`src/rtl/sms_latch_driver_if.sv`:
```
// Command handshake between the sequencer and the latch driver.
// One command in flight; the master holds valid/ch/op until it sees ready at an edge.
interface sms_latch_driver_if;
  logic cmd_valid;
  logic cmd_ready;
  logic cmd_ch;
  logic cmd_op;

  modport master (output cmd_valid, output cmd_ch, output cmd_op, input cmd_ready);
  modport slave  (input cmd_valid, input cmd_ch, input cmd_op, output cmd_ready);
endinterface

```
`src/rtl/sms_latch_driver.sv`:
```
// Pulses one set/clear line of a two-channel latch card, then reads back its state.
// done at PULSE+SETTLE+2 after accept; ready stays low until the command retires.
module sms_latch_driver #(
  parameter int unsigned PULSE_CYCLES  = 4,
  parameter int unsigned SETTLE_CYCLES = 8
) (
  input  logic                clk,
  input  logic                r,
  sms_latch_driver_if.slave   cmd,
  output logic [1:0]          set_n,
  output logic [1:0]          clr_n,
  input  logic [1:0]          fb_true,
  input  logic [1:0]          fb_comp,
  output logic                done,
  output logic                done_ok,
  output logic [1:0]          err_code
);

  typedef enum logic [2:0] {
    S_IDLE,
    S_PULSE,
    S_SETTLE,
    S_CHECK,
    S_DONE
  } state_t;

  localparam logic [7:0] PULSE_LD  = 8'(PULSE_CYCLES - 1);
  localparam logic [7:0] SETTLE_LD = 8'(SETTLE_CYCLES - 1);

  state_t     state_q, state_d;
  logic [7:0] cnt_q, cnt_d;
  logic       ch_q, ch_d;
  logic       op_q, op_d;
  logic [1:0] set_n_q, set_n_d;
  logic [1:0] clr_n_q, clr_n_d;
  logic       ready_q, ready_d;
  logic       done_q, done_d;
  logic       ok_q, ok_d;
  logic [1:0] err_q, err_d;

  // Feedback is asynchronous to clk; two flops per bit before use.
  logic [1:0] ft_meta_q, ft_sync_q;
  logic [1:0] fc_meta_q, fc_sync_q;
  logic       fb_t, fb_c;

  assign fb_t = ft_sync_q[ch_q];
  assign fb_c = fc_sync_q[ch_q];

  always_ff @(posedge clk or negedge r) begin
    if (!r) begin
      ft_meta_q <= 2'b00;
      ft_sync_q <= 2'b00;
      fc_meta_q <= 2'b00;
      fc_sync_q <= 2'b00;
    end else begin
      ft_meta_q <= fb_true;
      ft_sync_q <= ft_meta_q;
      fc_meta_q <= fb_comp;
      fc_sync_q <= fc_meta_q;
    end
  end

  always_ff @(posedge clk or negedge r) begin
    if (!r) begin
      state_q <= S_IDLE;
      cnt_q   <= 8'd0;
      ch_q    <= 1'b0;
      op_q    <= 1'b0;
      set_n_q <= 2'b11;
      clr_n_q <= 2'b11;
      ready_q <= 1'b1;
      done_q  <= 1'b0;
      ok_q    <= 1'b0;
      err_q   <= 2'b00;
    end else begin
      state_q <= state_d;
      cnt_q   <= cnt_d;
      ch_q    <= ch_d;
      op_q    <= op_d;
      set_n_q <= set_n_d;
      clr_n_q <= clr_n_d;
      ready_q <= ready_d;
      done_q  <= done_d;
      ok_q    <= ok_d;
      err_q   <= err_d;
    end
  end

  always_comb begin
    state_d = state_q;
    cnt_d   = cnt_q;
    ch_d    = ch_q;
    op_d    = op_q;
    done_d  = 1'b0;
    ok_d    = ok_q;
    err_d   = err_q;

    case (state_q)
      S_IDLE: begin
        if (cmd.cmd_valid && ready_q) begin
          ch_d    = cmd.cmd_ch;
          op_d    = cmd.cmd_op;
          cnt_d   = PULSE_LD;
          state_d = S_PULSE;
        end
      end
      S_PULSE: begin
        if (cnt_q == 8'd0) begin
          cnt_d   = SETTLE_LD;
          state_d = S_SETTLE;
        end else begin
          cnt_d = cnt_q - 8'd1;
        end
      end
      S_SETTLE: begin
        if (cnt_q == 8'd0) begin
          state_d = S_CHECK;
        end else begin
          cnt_d = cnt_q - 8'd1;
        end
      end
      S_CHECK: begin
        // true == comp means the latch is in its illegal state; that outranks a wrong value.
        state_d = S_DONE;
        done_d  = 1'b1;
        if (fb_t == fb_c) begin
          ok_d  = 1'b0;
          err_d = 2'b10;
        end else if (fb_t != op_q) begin
          ok_d  = 1'b0;
          err_d = 2'b01;
        end else begin
          ok_d  = 1'b1;
          err_d = 2'b00;
        end
      end
      S_DONE: begin
        state_d = S_IDLE;
      end
      default: begin
        state_d = S_IDLE;
      end
    endcase

    // Drive lines are decoded from the next state so they come straight off flops.
    set_n_d = 2'b11;
    clr_n_d = 2'b11;
    if (state_d == S_PULSE) begin
      if (op_d) begin
        set_n_d[ch_d] = 1'b0;
      end else begin
        clr_n_d[ch_d] = 1'b0;
      end
    end
    ready_d = (state_d == S_IDLE);
  end

  assign cmd.cmd_ready = ready_q;
  assign set_n         = set_n_q;
  assign clr_n         = clr_n_q;
  assign done          = done_q;
  assign done_ok       = ok_q;
  assign err_code      = err_q;

endmodule
```
`src/flat_wrapper.sv`:
```
// flat-port wrapper written by rule: the top's interface ports become plain ports
module sms_latch_driver_flat 
#(
  parameter int unsigned PULSE_CYCLES  = 4,
  parameter int unsigned SETTLE_CYCLES = 8
)
  (clk, r, set_n, clr_n, fb_true, fb_comp, done, done_ok, err_code, cmd_cmd_valid, cmd_cmd_ch, cmd_cmd_op, cmd_cmd_ready);
  sms_latch_driver_if cmd_i ();
  input  logic clk;
  input  logic r;
  output logic [1:0] set_n;
  output logic [1:0] clr_n;
  input  logic [1:0] fb_true;
  input  logic [1:0] fb_comp;
  output logic done;
  output logic done_ok;
  output logic [1:0] err_code;
  input wire logic [$bits(cmd_i.cmd_valid)-1:0] cmd_cmd_valid;
  input wire logic [$bits(cmd_i.cmd_ch)-1:0] cmd_cmd_ch;
  input wire logic [$bits(cmd_i.cmd_op)-1:0] cmd_cmd_op;
  output wire logic [$bits(cmd_i.cmd_ready)-1:0] cmd_cmd_ready;
  assign cmd_i.cmd_valid = cmd_cmd_valid;
  assign cmd_i.cmd_ch = cmd_cmd_ch;
  assign cmd_i.cmd_op = cmd_cmd_op;
  assign cmd_cmd_ready = cmd_i.cmd_ready;
  sms_latch_driver #(.PULSE_CYCLES(PULSE_CYCLES), .SETTLE_CYCLES(SETTLE_CYCLES)) u_core (.clk(clk), .r(r), .cmd(cmd_i), .set_n(set_n), .clr_n(clr_n), .fb_true(fb_true), .fb_comp(fb_comp), .done(done), .done_ok(done_ok), .err_code(err_code));
endmodule
```
`config.mk`:
```
export PLATFORM = asap7
export DESIGN_NAME = sms_latch_driver_flat
export DESIGN_NICKNAME = d
export VERILOG_FILES = /design/src/rtl/sms_latch_driver_if.sv /design/src/rtl/sms_latch_driver.sv /design/src/flat_wrapper.sv
export SDC_FILE = /design/constraint.sdc
export NUM_CORES = 1
export LEC_CHECK = 0
export BUFFER_PORTS_ARGS = -buffer_cell BUFx4_ASAP7_75t_R
export CAP_MARGIN = 40
export CORE_AREA = 2 2 8.3 8.5
export CORNER = WC
export DETAILED_ROUTE_END_ITERATION = 6
export DIE_AREA = 0 0 10.3 10.5
export PLACE_DENSITY = 0.74
export SETUP_SLACK_MARGIN = 5.0
export SYNTH_ARGS = -nofsm -noshare
export SYNTH_HDL_FRONTEND = slang
export SYNTH_SLANG_ARGS = --single-unit
```
`constraint.sdc`:
```
# times in ps, capacitances in fF
create_clock -name clk -period 380 [get_ports clk]
set_clock_uncertainty 10 [all_clocks]
set_input_delay 114 -clock clk [delete_from_list [all_inputs] [get_ports clk]]
set_output_delay 114 -clock clk [all_outputs]
set_load 0.5 [all_outputs]
```
==> results.md, run 1 <==
* DP Worst Slack at -9.19 ps
* M3 WL at 179 µm
* Final worst-path cycle share at 100%
* Status: finished, final reports clean
* Final Hold Viols at 0
* Die W at 10.3 µm
* Starting Density at 50.6%
* Area occupied by multi-input gates at 7.13 µm²
* Reg-to-reg slack, setup at 0.01 ps
* Iteration-0 DRC Markers at 64
* Worst Tran Pin Value at 113 ps
* Critical R2R Capture: u_core.cnt_q[1]
* Max Clk Rate at 2.63 GHz
* Vias at 1345
* Setup Viol. Count Final at 0
* P per Cell Area at 12700 nW/µm²
* FP Rows at 23
* Fin. max-slew vios at 0
* Reg area at 11.0 µm²
* Hold Path Depth at 1
* IO Pins at 18
* DRC viols at 0
* Share of synthesized cell area in and, or, nand and nor gates at 18.6%
* Fillers at 222
* DR WL/cell at 1.39 µm
* Layout overhead on the synthesized area at 32.2%
* GRT overflow at 0
* Adder-cell share of the synthesized area at 0%
* FF+latch count, synth at 29
* RSZ-0062 raised after global routing: yes
* First-pass GRT wire length at 557 µm
* Data required, critical path at 421 ps
* Largest family of logic cells by synthesized area: simple AND/OR/NAND/NOR gates
* WP data arrival at 421 ps
* Ratio of cells with drive above 1 in the final layout at 34.3%
* HP Start: fb_comp[1]
* Main synth FF type: DFFASRHQNx1
* Layout Nets at 206
* Crit-path slowest cell: DFFASRHQNx1
* Ant. Diodes at 0
* XOR/XNOR Fraction of Synth Area at 1.64%
* Crit path launch type: register
* Mean post-synth cell area at 0.154 µm²
* Die Ht at 10.5 µm
* Peak VDD IR at 0.00457 V
* Post-DP HPWL at 256 µm
* Crit path time final at 380 ps
* Clk Latency, worst-skew pair at 73 ps
* Syn Inst Count at 127
* Post-Syn Area at 19.5 µm²
* CTS tree: built
* CTS H-Tree Depth at 2
* Sequential share of the synthesized area at 56.3%
* Max Cap Violations at 0
* Number of global-route vias before repair at 1244
* Max Root-Sink Buffers at 2
* Setup ws final at 0.0107 ps
* Length of routed wiring on M2 at 123 µm
* RR Startpoint: u_core.state_q[0]
* CP max FO at 6
* CTS Sinks at 29
* Clock root cell: BUFx2
* Full die area at 108 µm²
* Largest net degree at the start of global routing at 30
* First drt pass iteration count at 2
* Leakage at 0.239 µW
* ANT nets after route at 0
* RD Place Congestion at 0.485
* Worst Hold Class: input pin to register
* Post-synth cell types at 26
* Final Util at 66.9%
* Max transition margin at 64.6%
* Crit path cell chain: OA211x2 > AOI211x1 > AO21x1 > AND2x2
* Crit Path Class: register to register
* Hold-critical path endpoint: u_core.fc_meta_q[1]
* Post-synthesis compound-gate area fraction at 16.1%
* Clk pin slew, worst setup/hold paths at 42 ps
* Crit end category: register
* Core area at 38.6 µm²
* FFs w/ async S/R, synth at 100%
* Worst-case reg-to-reg path depth at 4
* Synth Warn # at 1
* Post-Route WL at 340 µm
* Total Routing Usage GR at 3.96%
* Crit-path max cell delay at 133 ps
* Port Buffers at 17
* CTS buffer count at 5
* Via density at 5.51
* Routed wl M4 at 28 µm
==> critical path, delay by kind of cell, from the launching register on <==
kind | cells | cell delay [ps]
AND/OR/NAND/NOR | 1 | 29
AO/OA/AOI/OAI | 3 | 186
flip-flops | 1 | 133
==> state kept, by name, summed over array words and instances (netlist names) <==
name and flops:
u_core.fc_sync_q 2, u_core.clr_n 2, u_core.cmd.cmd_ready 1, u_core.err_code 2, u_core.ft_meta_q 2, u_core.done_ok 1
u_core.op_q 1, u_core.cnt_q 8, u_core.ft_sync_q 2, u_core.state_q 3, u_core.ch_q 1, u_core.fc_meta_q 2
u_core.set_n 2
==> Yosys cell counts, types with 2 or more instances <==
library cell | number | area, µm²
AND2x2 | 5 | 0.437
AND3x1 | 3 | 0.262
AO21x1 | 13 | 1.14
AOI21x1 | 4 | 0.467
DFFASRHQNx1 | 29 | 11.0
INVx1 | 27 | 1.18
NAND2x1 | 10 | 0.875
NAND3x1 | 2 | 0.321
NOR2x1 | 2 | 0.175
OA211x2 | 3 | 0.350
OA21x2 | 4 | 0.408
OAI21x1 | 3 | 0.350
OR2x2 | 2 | 0.175
OR3x1 | 7 | 0.612
XOR2x2 | 2 | 0.321
==> layout by cell type, fill, tap and decap left out, drive strengths merged, types with 3 or more instances in the layout <==
| cell type | synthesis | routed |
|---|---|---|
| OA21 | 4 | 4 |
| OA211 | 3 | 3 |
| AND2 | 6 | 6 |
| OAI21 | 3 | 3 |
| AO21 | 13 | 13 |
| DFFASRHQN | 29 | 29 |
| AND3 | 3 | 3 |
| AOI21 | 4 | 4 |
| BUF | 2 | 45 |
| OR3 | 7 | 7 |
| NAND2 | 10 | 10 |
| INV | 27 | 27 |
| TIEHI | 1 | 29 |
==> layer usage <==
metal,vias up,track usage [%],part of all wire (%)
M1,520,-,-
M2,749,7.57,36
M3,64,8.16,53
M4,12,2.19,8.2
M5,0,1.38,2.6
M6,0,0,0
M7,-,0,0
==> through the flow <==
step	instances	TNS, ps	area (µm²)	hold WS [ps]	power [µW]
final	244	0	25.8	38.9	327
after global routing	244	-30.8	25.8	31.1	341
after CTS	239	-2.27	25.4	35.5	320
after detailed placement	229	-16.7	24.6	58.0	279
after global placement	229	0	24.6	57.7	274
after floorplan	155	-107	20.7	57.2	235
==> layout make-up <==
| type | instances | share of cell area (%) |
|---|---|---|
| Sequential cell | 29 | 42.6 |
| Multi-Input combinational cell | 68 | 27.6 |
| Timing Repair Buffer | 37 | 12.7 |
| Tap cell | 46 | 5.20 |
| Tie cell | 29 | 4.92 |
| Inverter | 27 | 4.69 |
| Clock buffer | 8 | 2.26 |
==> report_power, final <==
group | total (µW) | switching, µW | internal (µW) | leakage (µW)
clock network | 38.9 | 22.5 | 16.4 | 0.00754
logic | 181 | 86.2 | 94.9 | 0.162
registers | 107 | 14.7 | 91.8 | 0.0695
==> kinds of logic (layout without fill, tap and decap cells) <==
family          Yosys count  count (layout)
compound gates           30              30
xor+xnor                  2               2
flops                    29              29
other cells               1              29
simple gates             36              36
buf+inv                  29              72
==> worst max path at each step <==
stage	start	to	slack, ps	depth (start not counted)
detailed placement	cmd_cmd_valid	u_core.set_n[0]	-9	7
CTS	u_core.state_q[2]	done	-2	2
finish	u_core.state_q[0]	u_core.cnt_q[1]	0.01	4
global placement	cmd_cmd_valid	u_core.cnt_q[1]	0.4	6
global route	u_core.state_q[0]	u_core.cnt_q[6]	-9	5
floorplan	u_core.cnt_q[3]	u_core.cnt_q[2]	-47	6
==> timing repair <==
item	in CTS	in global routing
hold buffers	0	0
setup buffers	2	5
setup endpoints to repair	9	11
pin swaps	2	6
gates resized for setup	2	5
Note: power is estimated with default switching activity, not from simulation.
==> run 2, diff against run 1 <==
--- a/config.mk
+++ b/config.mk
@@ -5,12 +5,14 @@
 export SDC_FILE = /design/constraint.sdc
 export NUM_CORES = 1
 export LEC_CHECK = 0
+export ABC_AREA = 1
 export BUFFER_PORTS_ARGS = -buffer_cell BUFx4_ASAP7_75t_R
 export CAP_MARGIN = 40
-export CORE_AREA = 2 2 8.3 8.5
+export CORE_AREA = 2 2 8.7 8.9
 export CORNER = WC
 export DETAILED_ROUTE_END_ITERATION = 6
-export DIE_AREA = 0 0 10.3 10.5
+export DIE_AREA = 0 0 10.7 10.9
+export GPL_TIMING_DRIVEN = 0
 export PLACE_DENSITY = 0.74
 export SETUP_SLACK_MARGIN = 5.0
 export SYNTH_ARGS = -nofsm -noshare
==> results.md, run 2 <==
* Fin. max-slew vios at 0
* Worst Tran Pin Value at 124 ps
* Layout Nets at 234
* Main synth FF type: DFFASRHQNx1
* Crit end category: register
* FFs w/ async S/R, synth at 100%
* Core area at 43.0 µm²
* Fillers at 222
* RD Place Congestion at 0.499
* Port Buffers at 17
* Top reg by flops: u_core.cnt_q
* Number of global-route vias before repair at 1368
* Cts hold-fix bufs at 0
* Critical R2R Capture: u_core.cnt_q[2]
* Max FFs per register at 8
* CP max FO at 7
* GRT overflow at 0
* Top-count cell post-synth: INVx1
* Post-Syn Area at 22.1 µm²
* Max Clk Rate at 2.65 GHz
* Commonest cells in the netlist: INVx1, DFFASRHQNx1, OAI21x1
* Full die area at 117 µm²
* Top Registers: u_core.cnt_q x8, u_core.state_q x3
* Critical Path Sink: u_core.cnt_q[2]
* Via density at 5.35
* Post-Route WL at 364 µm
* Fin Setup TNS at 0 ps
* Peak VDD IR at 0.000906 V
* First-pass GRT wire length at 617 µm
* Iteration-0 DRC Markers at 31
* FF+latch count, synth at 29
* FP Rows at 24
* Mean post-synth cell area at 0.151 µm²
* Die Ht at 10.9 µm
* Max Root-Sink Buffers at 2
* Max Cap Violations at 0
* Reg-to-reg slack, setup at 3 ps
* Setup ws final at 2.92 ps
* RR Startpoint: u_core.state_q[2]
* Starting Density at 51.4%
* Layout overhead on the synthesized area at 34.1%
* WP data arrival at 416 ps
* Worst setup path start: u_core.state_q[2]
* Crit path launch type: register
* Total Routing Usage GR at 4.17%
* Data required, critical path at 419 ps
* IO Pins at 18
* Share of the synthesized area in the top cell type at 49.7%
* Status: finished, final reports clean
* Final worst-path cycle share at 99.2%
* DR WL/cell at 1.33 µm
* Synth Warn # at 1
* Largest net degree at the start of global routing at 30
* Synth area leader: DFFASRHQNx1
* Crit Path Class: register to register
* Top cells by area, synth: DFFASRHQNx1, OAI21x1, NAND2x1
* Max transition margin at 61.2%
* CTS H-Tree Depth at 2
* Worst Hold Class: input pin to register
* Reg area at 11.0 µm²
* Syn Inst Count at 146
* Final Hold Viols at 0
* Commonest cells after routing, fill and taps aside: DFFASRHQNx1, TIEHIx1, INVx1
* Die W at 10.7 µm
* RSZ-0062 raised after global routing: yes
* Clk Latency, worst-skew pair at 77 ps
* P per Cell Area at 3360 nW/µm²
* Ratio of cells with drive above 1 in the final layout at 31.4%
* ANT nets after route at 0
* Post-DP HPWL at 269 µm
* Leakage at 0.370 µW
* Post-synth cell types at 18
* Sequential share of the synthesized area at 49.7%
* Clk pin slew, worst setup/hold paths at 49 ps
* Worst-case reg-to-reg path depth at 6
* Vias at 1467
* CTS tree: built
* CTS Sinks at 29
* Setup Viol. Count Final at 0
* DRC viols at 0
* CTS buffer count at 5
* DP Worst Slack at -51.0 ps
* Ant. Diodes at 0
* Area occupied by multi-input gates at 9.46 µm²
* Crit path time final at 377 ps
* Clock root cell: BUFx2
* First drt pass iteration count at 2
==> run 2: worst min path at each step <==
stage	start	slack, ps	endpoint	depth (start not counted)
after floorplan	u_core.fc_meta_q[0]	57	u_core.fc_sync_q[0]	1
after global placement	u_core.ft_meta_q[1]	57	u_core.ft_sync_q[1]	1
after detailed placement	u_core.ft_meta_q[0]	58	u_core.ft_sync_q[0]	1
after CTS	fb_true[0]	28	u_core.ft_meta_q[0]	1
after global routing	fb_true[0]	21	u_core.ft_meta_q[0]	1
final	fb_true[0]	31	u_core.ft_meta_q[0]	1
==> run 2: final cells by class <==
class	instances	area share, %
clock buffer	5	1.23
clock inverter	3	0.885
inverter	34	5.60
multi-input combinational	82	31.9
sequential	29	37.1
tap	48	4.72
tie	29	4.28
timing repair buffer	44	14.3
==> run 2: critical path, stage by stage, from the launching register on <==
cell,delay (ps)
DFFASRHQNx1,103
BUFx6f,39
NAND3x1,62
INVx1,40
AOI21x1,48
NAND2x1,25
NAND2x1,19
==> run 2: cell families after synthesis <==
group / Yosys count / synth area share [%]
AO/OA/AOI/OAI: 37 / 19.2
XOR/XNOR: 5 / 3.63
buffers and inverters: 34 / 7.38
flip-flops: 29 / 49.7
other: 1 / 0.198
AND/OR/NAND/NOR: 40 / 19.8
==> run 2: power breakdown <==
group	total [µW]	switching (µW)	internal [µW]
combinational	6.76	4.36	2.11
clock	41.8	27.9	13.9
sequential	51.0	0.303	50.7
==> run 2: timing repair <==
action | in CTS | in global routing
pin swaps | 5 | 9
setup buffers | 14 | 13
gates resized for setup | 6 | 7
hold endpoints to repair | 0 | 0
setup endpoints to repair | 16 | 19
==> run 2: per-stage QoR <==
step	hold slack [ps]	cells	total power, µW	cell area (µm²)	utilization (%)
CTS	28.3	261	100	28.6	66.4
finish	30.9	274	99.6	29.7	68.9
global placement	57.3	239	59.2	26.5	61.5
detailed placement	58.3	239	59.3	26.5	61.5
global route	21.0	274	104	29.7	68.9
floorplan	57.2	174	55.9	23.3	-
==> run 2: per-layer routing <==
metal  vias to the layer above  track usage [%]  wire (µm)
M7                           -                0          0
M6                           0                0          0
M5                           0             1.56          9
M4                          11             2.39         35
M3                          53             8.28        188
M2                         825             8.15        130
M1                         578                -          -
==> run 3, diff against run 2 <==
==> constraint.sdc (replaced) <==
# times in ps, capacitances in fF
create_clock -name clk -period 340 [get_ports clk]
set_clock_uncertainty 10 [all_clocks]
set_input_delay 102 -clock clk [delete_from_list [all_inputs] [get_ports clk]]
set_output_delay 102 -clock clk [all_outputs]
set_load 0.5 [all_outputs]
==> results.md, run 3 (synthesis results as in run 2) <==
* WP buf/inv at 2
* Data required, critical path at 371 ps
* Ant. Diodes at 0
* First-pass GRT wire length at 660 µm
* M3 WL at 206 µm
* Length of routed wiring on M2 at 136 µm
* Max Clk Rate at 2.72 GHz
* Iteration-0 DRC Markers at 12
* CTS buffer count at 5
* Total Routing Usage GR at 4.42%
* Crit Path Class: register to register
* Vias at 1519
* Fin Setup TNS at -272 ps
* RR Startpoint: u_core.state_q[1]
* IO Pins at 18
* DR WL/cell at 1.33 µm
* Die Ht at 10.9 µm
* Commonest cells after routing, fill and taps aside: DFFASRHQNx1, TIEHIx1, BUFx2
* Status: complete, but fails checks
* CP max FO at 5
* Post-Route WL at 380 µm
* Non-filler cells, final at 285
* Crit path time final at 367 ps
* Clock root cell: BUFx2
* Worst setup path start: u_core.state_q[1]
* Fillers at 207
* Placed instance count at 239
* RSZ-0062 raised after global routing: yes
* Crit path cell chain: BUFx3 > NAND3x2 > INVx2 > NAND2x2 > OAI21x1 > NAND3x1
* Critical R2R Capture: u_core.set_n[1]
* Worst Hold Class: input pin to register
* Crit-path max cell delay at 117 ps
* Full die area at 117 µm²
* WP depth at 6
* Cts hold-fix bufs at 0
* Layout Nets at 245
* DRC viols at 0
* First drt pass iteration count at 3
* Max Root-Sink Buffers at 2
* Peak VDD IR at 0.00183 V
* Crit path launch type: register
* Clk Latency, worst-skew pair at 75 ps
* Hold slack at 23.7 ps
* Clk pin slew, worst setup/hold paths at 45 ps
* FP Rows at 24
* Crit end category: register
* P per Cell Area at 3990 nW/µm²
* Largest net degree at the start of global routing at 30
* Failing checks: negative setup slack
* Reg area at 11.0 µm²
* Crit-path slowest cell: DFFASRHQNx1
* Final worst-path cycle share at 108%
* Core area at 43.0 µm²
* Top Registers: u_core.cnt_q x8, u_core.state_q x3
* Post-DP HPWL at 271 µm
* Final Hold Viols at 0
* Top reg by flops: u_core.cnt_q
* Worst Tran Pin Value at 109 ps
* Hold Path Depth at 1
* Layout overhead on the synthesized area at 41.8%
* DP Worst Slack at -93.2 ps
* CTS tree: built
* Port Buffers at 17
* Max Cap Violations at 0
* Fin. max-slew vios at 0
* Setup Viol. Count Final at 17
* RD Place Congestion at 0.516
* Final Util at 72.9%
* Max FFs per register at 8
* ANT nets after route at 0
* CTS Sinks at 29
* Reg-to-reg slack, setup at -27 ps
* Crit-path leading delay family: flip-flops
* Ratio of cells with drive above 1 in the final layout at 36.3%
* Via density at 5.33
* Worst-case reg-to-reg path depth at 6
* Starting Density at 51.4%
* Max transition margin at 66.1%
* WP data arrival at 398 ps
* CTS H-Tree Depth at 2
* Area occupied by multi-input gates at 9.78 µm²
* Die W at 10.7 µm
* Leakage at 0.421 µW
* Setup ws final at -27.0 ps
* Critical Path Sink: u_core.set_n[1]
* GRT overflow at 0
* Number of global-route vias before repair at 1429
* Routed wl M4 at 32 µm
run 3: worst min path at each step:
stage	startpoint	endpoint	slack, ps
after global placement	u_core.ft_meta_q[0]	u_core.ft_sync_q[0]	57
after CTS	fb_true[1]	u_core.ft_meta_q[1]	21
after global routing	fb_true[1]	u_core.ft_meta_q[1]	14
final	fb_true[1]	u_core.ft_meta_q[1]	24
after detailed placement	u_core.fc_meta_q[1]	u_core.fc_sync_q[1]	58
after floorplan	r	u_core.clr_n[0]	49
run 3: cell type report:
cell class	instances	area share, %
clock inverter	1	0.279
tie	29	4.04
tap	48	4.46
clock buffer	7	2.46
inverter	34	5.44
timing repair buffer	55	17.1
sequential	29	35.1
multi-input combinational	82	31.2
run 3: routing by layer:
layer	up-vias	part of all wire, %	global-route usage, %
M6	0	0	0
M4	12	8.4	2.39
M3	52	54	9.34
M7	-	0	0
M2	857	36	8.61
M5	0	1.6	1.04
M1	598	-	-
run 3: where the power goes:
part	internal, µW	switching [µW]	total (µW)
sequential	56.7	0.329	57.1
clock	32.1	28.2	60.4
combinational	2.36	4.88	7.58
run 3: per-stage QoR:
step,area [µm²],power (µW)
2_1_floorplan,23.4,62.4
3_3_place_gp,26.5,66.2
3_5_place_dp,26.5,66.3
4_1_cts,31.1,126
5_1_grt,31.4,129
6_report,31.4,125
run 3: what timing repair did:
item	in CTS	in global routing
resized for setup	25	3
setup buffers	35	3
pin swaps	21	5
endpoints found under the setup margin	24	27
cloned	0	0
run 3: worst reg2reg max path, delay by kind of cell, from the launching register on:
family | cells | stage delay (ps)
DFF | 1 | 117
AOI/OAI and AO/OA | 1 | 47
buffers and inverters | 2 | 66
and+or+nand+nor | 3 | 94
